File: src/rtl/serial_subtractor_if.sv
// Start/busy/done bus between the float control FSM and the bit-serial subtractor.
// state_dbg mirrors the subtractor FSM state for checkers and debug.
interface serial_subtractor_if #(
    parameter int WIDTH = 8
);
    logic             start;
    logic [WIDTH-1:0] a;
    logic [WIDTH-1:0] b;
    logic             busy;
    logic             done;
    logic [WIDTH-1:0] diff;
    logic             borrow;
    logic             ovf;
    logic             zero;
    logic [1:0]       state_dbg;

    modport master (
        output start, a, b,
        input  busy, done, diff, borrow, ovf, zero, state_dbg
    );

    modport slave (
        input  start, a, b,
        output busy, done, diff, borrow, ovf, zero, state_dbg
    );
endinterface

File: src/rtl/serial_subtractor.sv
// Bit-serial two's-complement subtractor (diff = a - b, LSB first, one full-adder cell).
// Optional ovf/zero flags are built only when SERIAL_SUB_FLAGS_EN is defined.
module serial_subtractor #(
    parameter int WIDTH = 8,
    parameter int CNT_W = 4
) (
    input  logic                clk,
    input  logic                rst,
    serial_subtractor_if.slave  bus
);
    // Handshake: start is sampled only while idle (busy=0); an accepted start
    // raises busy for WIDTH+1 cycles, done pulses for exactly one cycle at the
    // end, and diff/borrow/ovf/zero hold their value until the next accept.
    typedef enum logic [1:0] {
        IDLE = 2'd0,
        RUN  = 2'd1,
        DONE = 2'd2
    } state_t;

    state_t           state;
    state_t           state_nxt;
    logic [WIDTH-1:0] a_sh;
    logic [WIDTH-1:0] b_sh;
    logic [WIDTH-2:0] res_sh;
    logic [WIDTH-1:0] res_full;
    logic [CNT_W-1:0] cnt;
    logic             carry;
    logic             carry_nxt;
    logic             s;
    logic             accept;
    logic             last_step;
    logic [WIDTH-1:0] diff_q;
    logic             borrow_q;

    assign s         = a_sh[0] ^ ~b_sh[0] ^ carry;
    assign carry_nxt = (a_sh[0] & ~b_sh[0]) | (~b_sh[0] & carry) | (a_sh[0] & carry);
    assign accept    = (state == IDLE) && bus.start;
    assign last_step = (state == RUN) && (cnt == CNT_W'(WIDTH - 1));
    // Final bit lands in the MSB; the WIDTH-1 bits already produced sit below it.
    assign res_full  = {s, res_sh};

    always_ff @(posedge clk) begin
        if (rst) state <= IDLE;
        else     state <= state_nxt;
    end

    always_comb begin
        state_nxt = state;
        case (state)
            IDLE:    if (bus.start) state_nxt = RUN;
            RUN:     if (cnt == CNT_W'(WIDTH - 1)) state_nxt = DONE;
            DONE:    state_nxt = IDLE;
            default: state_nxt = IDLE;
        endcase
    end

    always_ff @(posedge clk) begin
        if (rst) begin
            a_sh     <= '0;
            b_sh     <= '0;
            res_sh   <= '0;
            carry    <= 1'b1;
            cnt      <= '0;
            diff_q   <= '0;
            borrow_q <= 1'b0;
        end else if (accept) begin
            a_sh   <= bus.a;
            b_sh   <= bus.b;
            res_sh <= '0;
            carry  <= 1'b1;
            cnt    <= '0;
        end else if (state == RUN) begin
            a_sh   <= a_sh >> 1;
            b_sh   <= b_sh >> 1;
            res_sh <= res_full[WIDTH-1:1];
            carry  <= carry_nxt;
            cnt    <= cnt + CNT_W'(1);
            if (last_step) begin
                diff_q   <= res_full;
                borrow_q <= ~carry_nxt;
            end
        end
    end

`ifdef SERIAL_SUB_FLAGS_EN
    logic ones_seen;
    logic ovf_q;
    logic zero_q;

    // On the last step a_sh[0]/b_sh[0] are the operand sign bits and s is the result sign.
    always_ff @(posedge clk) begin
        if (rst) begin
            ones_seen <= 1'b0;
            ovf_q     <= 1'b0;
            zero_q    <= 1'b0;
        end else if (accept) begin
            ones_seen <= 1'b0;
        end else if (state == RUN) begin
            ones_seen <= ones_seen | s;
            if (last_step) begin
                ovf_q  <= (a_sh[0] ^ b_sh[0]) & (s ^ a_sh[0]);
                zero_q <= ~(ones_seen | s);
            end
        end
    end

    assign bus.ovf  = ovf_q;
    assign bus.zero = zero_q;
`else
    assign bus.ovf  = 1'b0;
    assign bus.zero = 1'b0;
`endif

    assign bus.busy      = (state != IDLE);
    assign bus.done      = (state == DONE);
    assign bus.diff      = diff_q;
    assign bus.borrow    = borrow_q;
    assign bus.state_dbg = state;
endmodule

File: src/flat_wrapper.sv
// flat-port wrapper written by rule: the top's interface ports become plain ports
module serial_subtractor_flat 
#(
    parameter int WIDTH = 8,
    parameter int CNT_W = 4
)
  (clk, rst, bus_start, bus_a, bus_b, bus_busy, bus_done, bus_diff, bus_borrow, bus_ovf, bus_zero, bus_state_dbg);
  serial_subtractor_if #(.WIDTH(WIDTH)) bus_i ();
  input  logic clk;
  input  logic rst;
  input wire logic [$bits(bus_i.start)-1:0] bus_start;
  input wire logic [$bits(bus_i.a)-1:0] bus_a;
  input wire logic [$bits(bus_i.b)-1:0] bus_b;
  output wire logic [$bits(bus_i.busy)-1:0] bus_busy;
  output wire logic [$bits(bus_i.done)-1:0] bus_done;
  output wire logic [$bits(bus_i.diff)-1:0] bus_diff;
  output wire logic [$bits(bus_i.borrow)-1:0] bus_borrow;
  output wire logic [$bits(bus_i.ovf)-1:0] bus_ovf;
  output wire logic [$bits(bus_i.zero)-1:0] bus_zero;
  output wire logic [$bits(bus_i.state_dbg)-1:0] bus_state_dbg;
  assign bus_i.start = bus_start;
  assign bus_i.a = bus_a;
  assign bus_i.b = bus_b;
  assign bus_busy = bus_i.busy;
  assign bus_done = bus_i.done;
  assign bus_diff = bus_i.diff;
  assign bus_borrow = bus_i.borrow;
  assign bus_ovf = bus_i.ovf;
  assign bus_zero = bus_i.zero;
  assign bus_state_dbg = bus_i.state_dbg;
  serial_subtractor #(.WIDTH(WIDTH), .CNT_W(CNT_W)) u_core (.clk(clk), .rst(rst), .bus(bus_i));
endmodule
File: config.mk
export PLATFORM = ihp-sg13g2
export DESIGN_NAME = serial_subtractor_flat
export DESIGN_NICKNAME = d
export VERILOG_FILES = /design/src/rtl/serial_subtractor_if.sv /design/src/rtl/serial_subtractor.sv /design/src/flat_wrapper.sv
export SDC_FILE = /design/constraint.sdc
export NUM_CORES = 1
export LEC_CHECK = 0
export ABC_AREA = 0
export ABC_CLOCK_PERIOD_IN_PS = 900
export BUFFER_PORTS_ARGS = -buffer_cell sg13g2_buf_2
export CELL_PAD_IN_SITES_DETAIL_PLACEMENT = 0
export CELL_PAD_IN_SITES_GLOBAL_PLACEMENT = 1
export CORE_MARGIN = 20
export CORE_UTILIZATION = 45
export CTS_BUF_LIST = sg13g2_buf_16
export DETAILED_ROUTE_END_ITERATION = 6
export PLACE_DENSITY_LB_ADDON = 0.08
export SLEW_MARGIN = 30
export SYNTH_ARGS = -nofsm -noshare
export SYNTH_HDL_FRONTEND = slang
export SYNTH_SLANG_ARGS = --single-unit
File: constraint.sdc
create_clock -name clk -period 0.9 [get_ports clk]
set_input_delay 0.09 -clock clk [delete_from_list [all_inputs] [get_ports clk]]
set_output_delay 0.09 -clock clk [all_outputs]
set_load 0.01 [all_outputs]
==> qor.yml, run 1 <==
status: "finished clean"
finalNetCount: 307
synth_common_cells: "dfrbpq_1 (39), nand2_1 (27), a21oi_2 (18)"
grt_max_degree: 9
synthesis.area_um2: 3470
fin_crit_sh_pct: 98.6
routed_via_density: 5.23
grt_pass1_vias: 1571
max_cap_viol_count: 0
endpoint: "u_core.cnt[3]"
synth_area_leader_cell: "dfrbpq_1"
final_hold_viol_count: 0
yosys_warnings: 1
layoutNonFillerInstCount: 287
final_util_pct: 65.6
avgSynthCellArea_um2: 18.4
drt-pass1-iter-count: 4
setup_violations: 0
initial_core_util_pct: 47.8
port_buffers: 31
well_tap_count: 0
die_area_um2: 16300
synth.top_cell.area_share_pct: 55.1
grt_overflow: 0
numCtsBuffers: 9
crit_slowest_cell: "dfrbpq_1"
cellPowerDensity_nw_per_um2: 1000
antenna_found_initial: 0
maxSlewViolCount: 0
placed_cell_area_um2: 4090
timing.rr.start: "u_core.bus.state_dbg[0]"
cts_tree: "done"
rows: 22
yosys_register_bits: 39
h-tree-depth: 3
path_clk_slew_ns: 0.02
worst_pin_slew_ns: 0.187
cp-end-kind: "flip-flop"
core_area_um2: 7260
skew_ns: 0.00298
wl_per_cell_um: 21.7
grt_setup_unrepaired: "yes"
num_vias: 1500
cts_buffer_depth: 2
crit_fanout: 4
irDropWorstVdd_mv: 22.9
layout-area-overhead-vs-synth_pct: 37.4
grt_pass1_wl_um: 9670
yosysSeqAreaShare_pct: 55.1
drt-total-wl_um: 6230
hpwlAfterDp_um: 4740
place.gp.congestion: 0.493
worstSetupPathType: "reg2reg"
drv_fanout: 0
fmax_mhz: 1130
track_usage_pct: 5.47
clkLatencyLatePin_ns: 0.16
antenna_left: 0
r2r_cells: 5
fin_area_um2: 4770
syn-instance-count: 189
synth_most_common_cell: "dfrbpq_1"
period_needed_ns: 0.888
die_h_um: 128
yosys_most_used_dff: "dfrbpq_1"
r2r_setup_slack_ns: 0.01
leakagePower_nw: 190
drc_errors: 0
cp.required_ns: 0.94
num_antenna_cells: 0
synth_area_leaders: "dfrbpq_1 (55%), a21oi_2 (7.5%), nand2_1 (5.6%)"
drive_above_1_share_pct: 44.3
slew_headroom_pct: 92.6
clkSinkCount: 39
startpoint_type: "flip-flop"
cpPeakStageDelay_ns: 0.18
path_cells: "nor2b_2 -> buf_2 -> nand2_1 -> o21ai_1 -> a21oi_2"
dpl.cell_count: 272
setup.worst_path.start: "u_core.bus.state_dbg[0]"
first_iter_violations: 45
hp-class: "in2reg"
io_pins: 34
synth.distinct_cells: 28
r2r-end: "u_core.cnt[3]"
worstPathArrival_ns: 0.92
clock_tree.root_cell: "buf_16"
die_x_um: 128
-- cell type report --
class	instances	area [µm²]
tie	41	298
timing repair buffer	64	709
inverter	4	21.8
clock buffer	9	408
sequential	39	1910
clock inverter	1	5.44
fill	365	2500
multi-input combinational	129	1410
-- worst min-delay path by stage --
| stage | to | slack [ns] | startpoint | depth (start not counted) |
|---|---|---|---|---|
| 2_1_floorplan | u_core.a_sh[7] | 0.20 | bus_a[7] | 2 |
| 3_3_place_gp | u_core.a_sh[7] | 0.26 | bus_a[7] | 3 |
| 3_5_place_dp | u_core.b_sh[7] | 0.28 | bus_b[7] | 3 |
| 4_1_cts | u_core.b_sh[7] | 0.11 | bus_b[7] | 3 |
| 5_1_grt | u_core.b_sh[7] | 0.11 | bus_b[7] | 3 |
| 6_report | u_core.b_sh[7] | 0.11 | bus_b[7] | 3 |
-- state kept, by name (all words and copies together), names as in the netlist --
| name | count |
|---|---|
| u_core.res_sh | 7 |
| u_core.bus.state_dbg | 2 |
| u_core.bus.diff | 8 |
| u_core.b_sh | 8 |
| u_core.bus.borrow | 1 |
| u_core.cnt | 4 |
| u_core.a_sh | 8 |
| u_core.carry | 1 |
-- worst max-delay path, delay by kind of cell, from the launching register on --
family	cells	cell delay [ns]
simple gates	2	0.23
buf+inv	1	0.11
compound gates	2	0.25
flops	1	0.18
-- cell families after synthesis --
| group | count (synthesis) | synth area share, % |
|---|---|---|
| flops | 39 | 55.1 |
| buf+inv | 19 | 6.54 |
| other cells | 2 | 0.418 |
| compound gates | 51 | 16.9 |
| simple gates | 73 | 19.0 |
| xor+xnor | 5 | 2.09 |
-- metrics by stage --
stage                     setup slack, ns  total power [mW]  hold WS, ns  setup TNS, ns
after floorplan                   0.00908              2.65        0.196              0
after global placement            0.00205              2.71        0.263              0
after detailed placement          -0.0522              2.72        0.278         -0.265
after CTS                        -0.00433              4.76        0.106       -0.00565
after global routing              -0.0391              4.91        0.109         -0.272
final                              0.0123              4.78        0.115              0
-- repair_timing --
action	CTS	global route
setup endpoints to repair	20	33
setup buffers	1	4
gates cloned	0	0
gates resized for setup	8	34
pin swaps	2	8
hold buffers	0	0
-- where the power goes --
part	total (mW)	switching (mW)	internal, mW
registers	2.44	0.0241	2.42
clock network	2.00	0.546	1.45
logic	0.334	0.180	0.154
-- layer usage --
metal   GRT usage [%]  wire length [µm]  vias to the layer above  part of all wire (%)
Metal5              0                 0                        -                     0
Metal1              -                 -                      822                     -
Metal3           8.41              2570                       21                    41
Metal4              0               107                        0                   1.7
Metal2           14.2              3550                      657                    57
-- cell usage in the layout, fill, tap and decap left out, types with 4 or more instances in the layout --
cell type / count
nor2_1: 7
inv_1: 5
nand2_1: 21
buf_8: 9
xnor2_1: 4
a21oi_1: 6
buf_16: 9
tiehi: 39
dfrbpq_1: 38
a21oi_2: 28
buf_2: 42
buf_1: 10
nor2_2: 6
a22oi_1: 14
nand2_2: 23
(Power assumes the default switching activity.)
==> run 2, diff against run 1 <==
ABC_CLOCK_PERIOD_IN_PS = 800   (was 900)
CORE_UTILIZATION = 41   (was 45)
clock period = 0.8 ns   (was 0.9 ns; I/O delays follow)
==> qor.yml, run 2 (synthesized netlist as in run 1, its figures left out) <==
skew_ns: 0.00295
num_vias: 1522
drt-pass1-iter-count: 4
drv_fanout: 0
pwr-share-seq_pct: 50.2
first_iter_violations: 79
layout-area-overhead-vs-synth_pct: 43.8
cts_buffer_depth: 2
grt_overflow: 0
worstHoldStart: "bus_b[7]"
status: "complete, but fails checks"
hp-class: "in2reg"
path_clk_slew_ns: 0.02
worst_pin_slew_ns: 0.183
track_usage_pct: 5.13
hpwlAfterDp_um: 4650
die_x_um: 132
clkPwrFrac_pct: 42.4
period_needed_ns: 0.931
grt_pass1_vias: 1625
antenna_found_initial: 0
drive_above_1_share_pct: 45.4
h-tree-depth: 3
path_cells: "buf_2 -> nor2b_2 -> nand3_1 -> buf_1 -> nor3_2 -> nor3_2"
setup_violations: 38
grt_max_degree: 9
max_cap_viol_count: 0
final_common_cell: "buf_2"
critPathMostFrequentCell: "nor3_2"
die_area_um2: 17400
intPower_mw: 4.58
fmax_mhz: 1070
fillers: 428
crit_slowest_cell: "dfrbpq_2"
clkSinkCount: 39
io_pins: 34
well_tap_count: 0
cp-end-kind: "flip-flop"
pwr-share-comb_pct: 7.5
drc_errors: 0
leakagePower_nw: 218
worstSetupPathType: "reg2reg"
r2r-end: "u_core.bus.borrow"
seq_area_um2: 1910
cts_tree: "done"
cpPeakStageDelay_ns: 0.19
setup-tns-final_ns: -3.05
rows: 23
die_h_um: 132
min_to: "u_core.b_sh[7]"
power_switching_uw: 901
finalNetCount: 320
irDropWorstVdd_mv: 8.85
routed_via_density: 4.97
dp_slack_ns: -0.106
path_delay_family: "simple AND/OR/NAND/NOR gates"
core_area_um2: 7970
drt-total-wl_um: 6130
numCtsBuffers: 9
port_buffers: 31
switching_share_pct: 16.4
clock_tree.root_cell: "buf_16"
worstPathArrival_ns: 0.97
violations: "negative setup slack"
final_hold_viol_count: 0
cellPowerDensity_nw_per_um2: 1100
place.gp.congestion: 0.479
cp.required_ns: 0.84
grt_pass1_wl_um: 9890
cts-hold-fix-buffers: 0
r2r_cells: 6
num_antenna_cells: 0
antenna_left: 0
worst_slack_ns: -0.131
holdPathStages: 3
critPathBufInv: 2
multiInputGateArea_um2: 1460
crit_fanout: 4
maxSlewViolCount: 0
r2r_setup_slack_ns: -0.13
startpoint_type: "flip-flop"
wl_per_cell_um: 20.0
grt_setup_unrepaired: "yes"
slew_headroom_pct: 92.7
fin_crit_sh_pct: 116
clkLatencyLatePin_ns: 0.16
final_cell_mix: "buf_2 (40), tiehi (39), dfrbpq_1 (37)"
timing.rr.start: "u_core.bus.state_dbg[1]"
initial_core_util_pct: 43.5
[run 2: cell count changes in the layout (fill, tap and decap cells not counted), sizes merged]
cell  change
buf      +13
inv       +6
[run 2: worst max-delay path by stage]
| stage | startpoint | to | slack (ns) | depth (start not counted) |
|---|---|---|---|---|
| 6_report | u_core.bus.state_dbg[1] | u_core.bus.borrow | -0.13 | 6 |
| 5_1_grt | u_core.bus.state_dbg[1] | u_core.bus.borrow | -0.19 | 6 |
| 4_1_cts | u_core.bus.state_dbg[1] | u_core.bus.diff[7] | -0.09 | 6 |
| 3_5_place_dp | u_core.bus.state_dbg[1] | u_core.a_sh[0] | -0.11 | 7 |
| 3_3_place_gp | u_core.bus.state_dbg[1] | u_core.a_sh[0] | -0.1 | 7 |
| 2_1_floorplan | u_core.bus.state_dbg[0] | u_core.bus.diff[0] | -0.04 | 6 |
[run 2: final cells by class]
cell class	instances	area share, %
sequential	39	38.3
multi-input combinational	129	29.2
timing repair buffer	77	17.1
clock buffer	9	8.18
tie	41	5.96
clock inverter	7	0.763
inverter	4	0.436
[run 2: metrics by stage]
step | utilization, % | power (mW) | hold slack, ns | cells | cell area, µm²
3_5_place_dp | 53.4 | 3.11 | 0.261 | 285 | 4250
4_1_cts | 61.3 | 5.49 | 0.0953 | 303 | 4890
3_3_place_gp | 53.4 | 3.10 | 0.259 | 285 | 4250
5_1_grt | 62.6 | 5.62 | 0.109 | 306 | 4990
6_report | 62.6 | 5.48 | 0.101 | 306 | 4990
2_1_floorplan | - | 2.98 | 0.186 | 228 | 3760
[run 2: per-layer routing]
metal / track usage [%] / routed length, µm / up-vias
Metal5: 0 / 0 / -
Metal4: 0 / 35 / 0
Metal3: 8.62 / 2860 / 10
Metal2: 12.4 / 3240 / 655
Metal1: - / - / 857
[run 2: power groups by stage]
stage,logic [mW],registers (mW),clock network [mW]
floorplan,0.216,2.76,0
finish,0.409,2.75,2.32
CTS,0.387,2.75,2.35
global route,0.448,2.75,2.42
detailed placement,0.339,2.77,0
global placement,0.339,2.76,0
[run 2: worst reg2reg max path: stages, from the launching register on]
cell,delay [ns]
dfrbpq_2,0.19
buf_2,0.08
nor2b_2,0.11
nand3_1,0.18
buf_1,0.13
nor3_2,0.08
nor3_2,0.04
[run 2: timing repair]
action | in CTS | in global routing
setup buffers | 2 | 3
pin swaps | 23 | 10
endpoints found under the hold margin | 0 | 0
gates resized for setup | 31 | 14
setup endpoints to repair | 38 | 39
gates cloned | 0 | 0
==> run 3, diff against run 2 <==
ABC_AREA = 1   (was 0)
CORE_UTILIZATION = 39   (was 41)
GPL_ROUTABILITY_DRIVEN = 0   (was not set)
==> qor.yml, run 3 <==
status: "complete, but fails checks"
violations: "negative setup slack"
cts_buffer_depth: 2
timing.rr.start: "u_core.bus.state_dbg[1]"
yosys_most_used_dff: "dfrbpq_1"
die_area_um2: 18600
holdPathStages: 3
cp-end-kind: "flip-flop"
drt-total-wl_um: 6350
fmax_mhz: 1170
skew_ns: 0.00129
placed_cell_area_um2: 4560
synth.top_cell.area_share_pct: 52.9
synthXorXnorAreaFrac_pct: 0.402
intPower_mw: 4.73
crit_slowest_cell: "dfrbpq_2"
fillers: 504
cts_tree: "done"
antenna_left: 0
well_tap_count: 0
drive_above_1_share_pct: 31.6
worst_slack_ns: -0.0561
routed_via_density: 4.56
leakagePower_nw: 239
switching_share_pct: 16.6
rows: 24
max_cap_viol_count: 0
clkSinkCount: 39
grt_max_degree: 9
synth.distinct_cells: 23
cp.required_ns: 0.83
final_hold_viol_count: 0
worst_pin_slew_ns: 0.147
hp-class: "in2reg"
cts-hold-fix-buffers: 0
wl_per_cell_um: 16.8
p_total_mw: 5.68
avgSynthCellArea_um2: 14.5
port_buffers: 31
grt_pass1_wl_um: 10300
syn-instance-count: 249
final_common_cell: "nand2_1"
initial_core_util_pct: 41.5
clkPwrFrac_pct: 40.4
irDropWorstVdd_mv: 8.42
io_pins: 34
yosys.area_share.simple_pct: 37.3
synth_area_leader_cell: "dfrbpq_1"
power_switching_uw: 944
dp_slack_ns: -0.0765
pwr-share-seq_pct: 48.8
path_clk_slew_ns: 0.02
drv_fanout: 0
setup.worst_path.start: "u_core.bus.state_dbg[1]"
slew_headroom_pct: 94.1
hpwlAfterDp_um: 4720
crit_fanout: 8
setup-tns-final_ns: -0.956
r2r_cells: 8
startpoint_type: "flip-flop"
multiInputGateArea_um2: 1650
synth_mux_area_share_pct: 0
num_vias: 1720
h-tree-depth: 3
synth_area_leaders: "dfrbpq_1 (53%), nand2_1 (16%), nor2_1 (11%)"
seq_area_um2: 1910
pwr-share-comb_pct: 10.8
worstHoldStart: "bus_a[7]"
cpPeakStageDelay_ns: 0.19
finalNetCount: 392
num_antenna_cells: 0
die_h_um: 136
yosys_warnings: 1
cellPowerDensity_nw_per_um2: 1050
drc_errors: 0
dpl.cell_count: 355
worstPathArrival_ns: 0.89
final_util_pct: 62.0
grt_overflow: 0
layout-area-overhead-vs-synth_pct: 49.5
maxSlewViolCount: 0
fin_crit_sh_pct: 107
synth_comb_area_leader: "simple AND/OR/NAND/NOR gates"
numCtsBuffers: 9
grt_pass1_vias: 1839
fin_area_um2: 5400
antenna_found_initial: 0
yosys_register_bits: 39
worstSetupPathType: "reg2reg"
clock_tree.root_cell: "buf_16"
clkLatencyLatePin_ns: 0.16
period_needed_ns: 0.856
synth_most_common_cell: "nand2_1"
setup_violations: 31
first_iter_violations: 53
synth_common_cells: "nand2_1 (81), nor2_1 (55), dfrbpq_1 (39)"
synthesis.area_um2: 3610
track_usage_pct: 5.00
final_cell_mix: "nand2_1 (62), buf_2 (39), tiehi (39)"
drt-pass1-iter-count: 4
path_cells: "buf_2 -> nor2_2 -> nand2_2 -> buf_2 -> nand2_2 -> buf_8 -> buf_8 -> a21oi_1"
grt_setup_unrepaired: "yes"
layoutNonFillerInstCount: 377
synth_compound_area_share_pct: 3.31
core_area_um2: 8710
die_x_um: 136
holdWs_ns: 0.0952
yosysSeqAreaShare_pct: 52.9
-- run 3: critical path, delay by kind of cell (launching register included) --
family | cells | cell delay [ns]
flip-flops | 1 | 0.19
buffers and inverters | 4 | 0.33
AND/OR/NAND/NOR | 3 | 0.14
AO/OA/AOI/OAI | 1 | 0.06
-- run 3: path summary, 6_finish.rpt --
path / slack, ns / end
min reg2reg: 0.29 / u_core.bus.diff[6]
min: 0.1 / u_core.a_sh[7]
max reg2reg: -0.06 / u_core.res_sh[1]
max: -0.06 / u_core.res_sh[1]
-- run 3: layout make-up --
type | count | share of cell area (%)
Tie cell | 41 | 5.51
Clock inverter | 6 | 0.605
Timing Repair Buffer | 86 | 18.9
Clock buffer | 9 | 7.56
Multi-Input combinational cell | 185 | 30.5
Inverter | 11 | 1.41
Sequential cell | 39 | 35.4
-- run 3: routing by layer --
layer | up-vias | routed length, µm | track usage, %
Metal2 | 709 | 3500 | 12.1
Metal1 | 1007 | - | -
Metal5 | - | 0 | 0
Metal4 | 0 | 22 | 0
Metal3 | 4 | 2830 | 8.32
-- run 3: kinds of logic after synthesis --
logic type | count (synthesis)
AO/OA/AOI/OAI | 13
XOR/XNOR | 1
flip-flops | 39
other | 2
AND/OR/NAND/NOR | 171
buffers and inverters | 23
-- run 3: repair_timing --
item / CTS / global route
gates resized for setup: 27 / 40
setup endpoints to repair: 36 / 40
setup buffers: 7 / 1
pin swaps: 11 / 15
-- run 3: power groups by stage --
stage	clock network, mW	logic, mW	registers, mW
2_1_floorplan	0	0.272	2.78
3_3_place_gp	0	0.463	2.78
5_1_grt	2.42	0.682	2.77
6_report	2.29	0.615	2.77
3_5_place_dp	0	0.465	2.79
4_1_cts	2.34	0.541	2.77
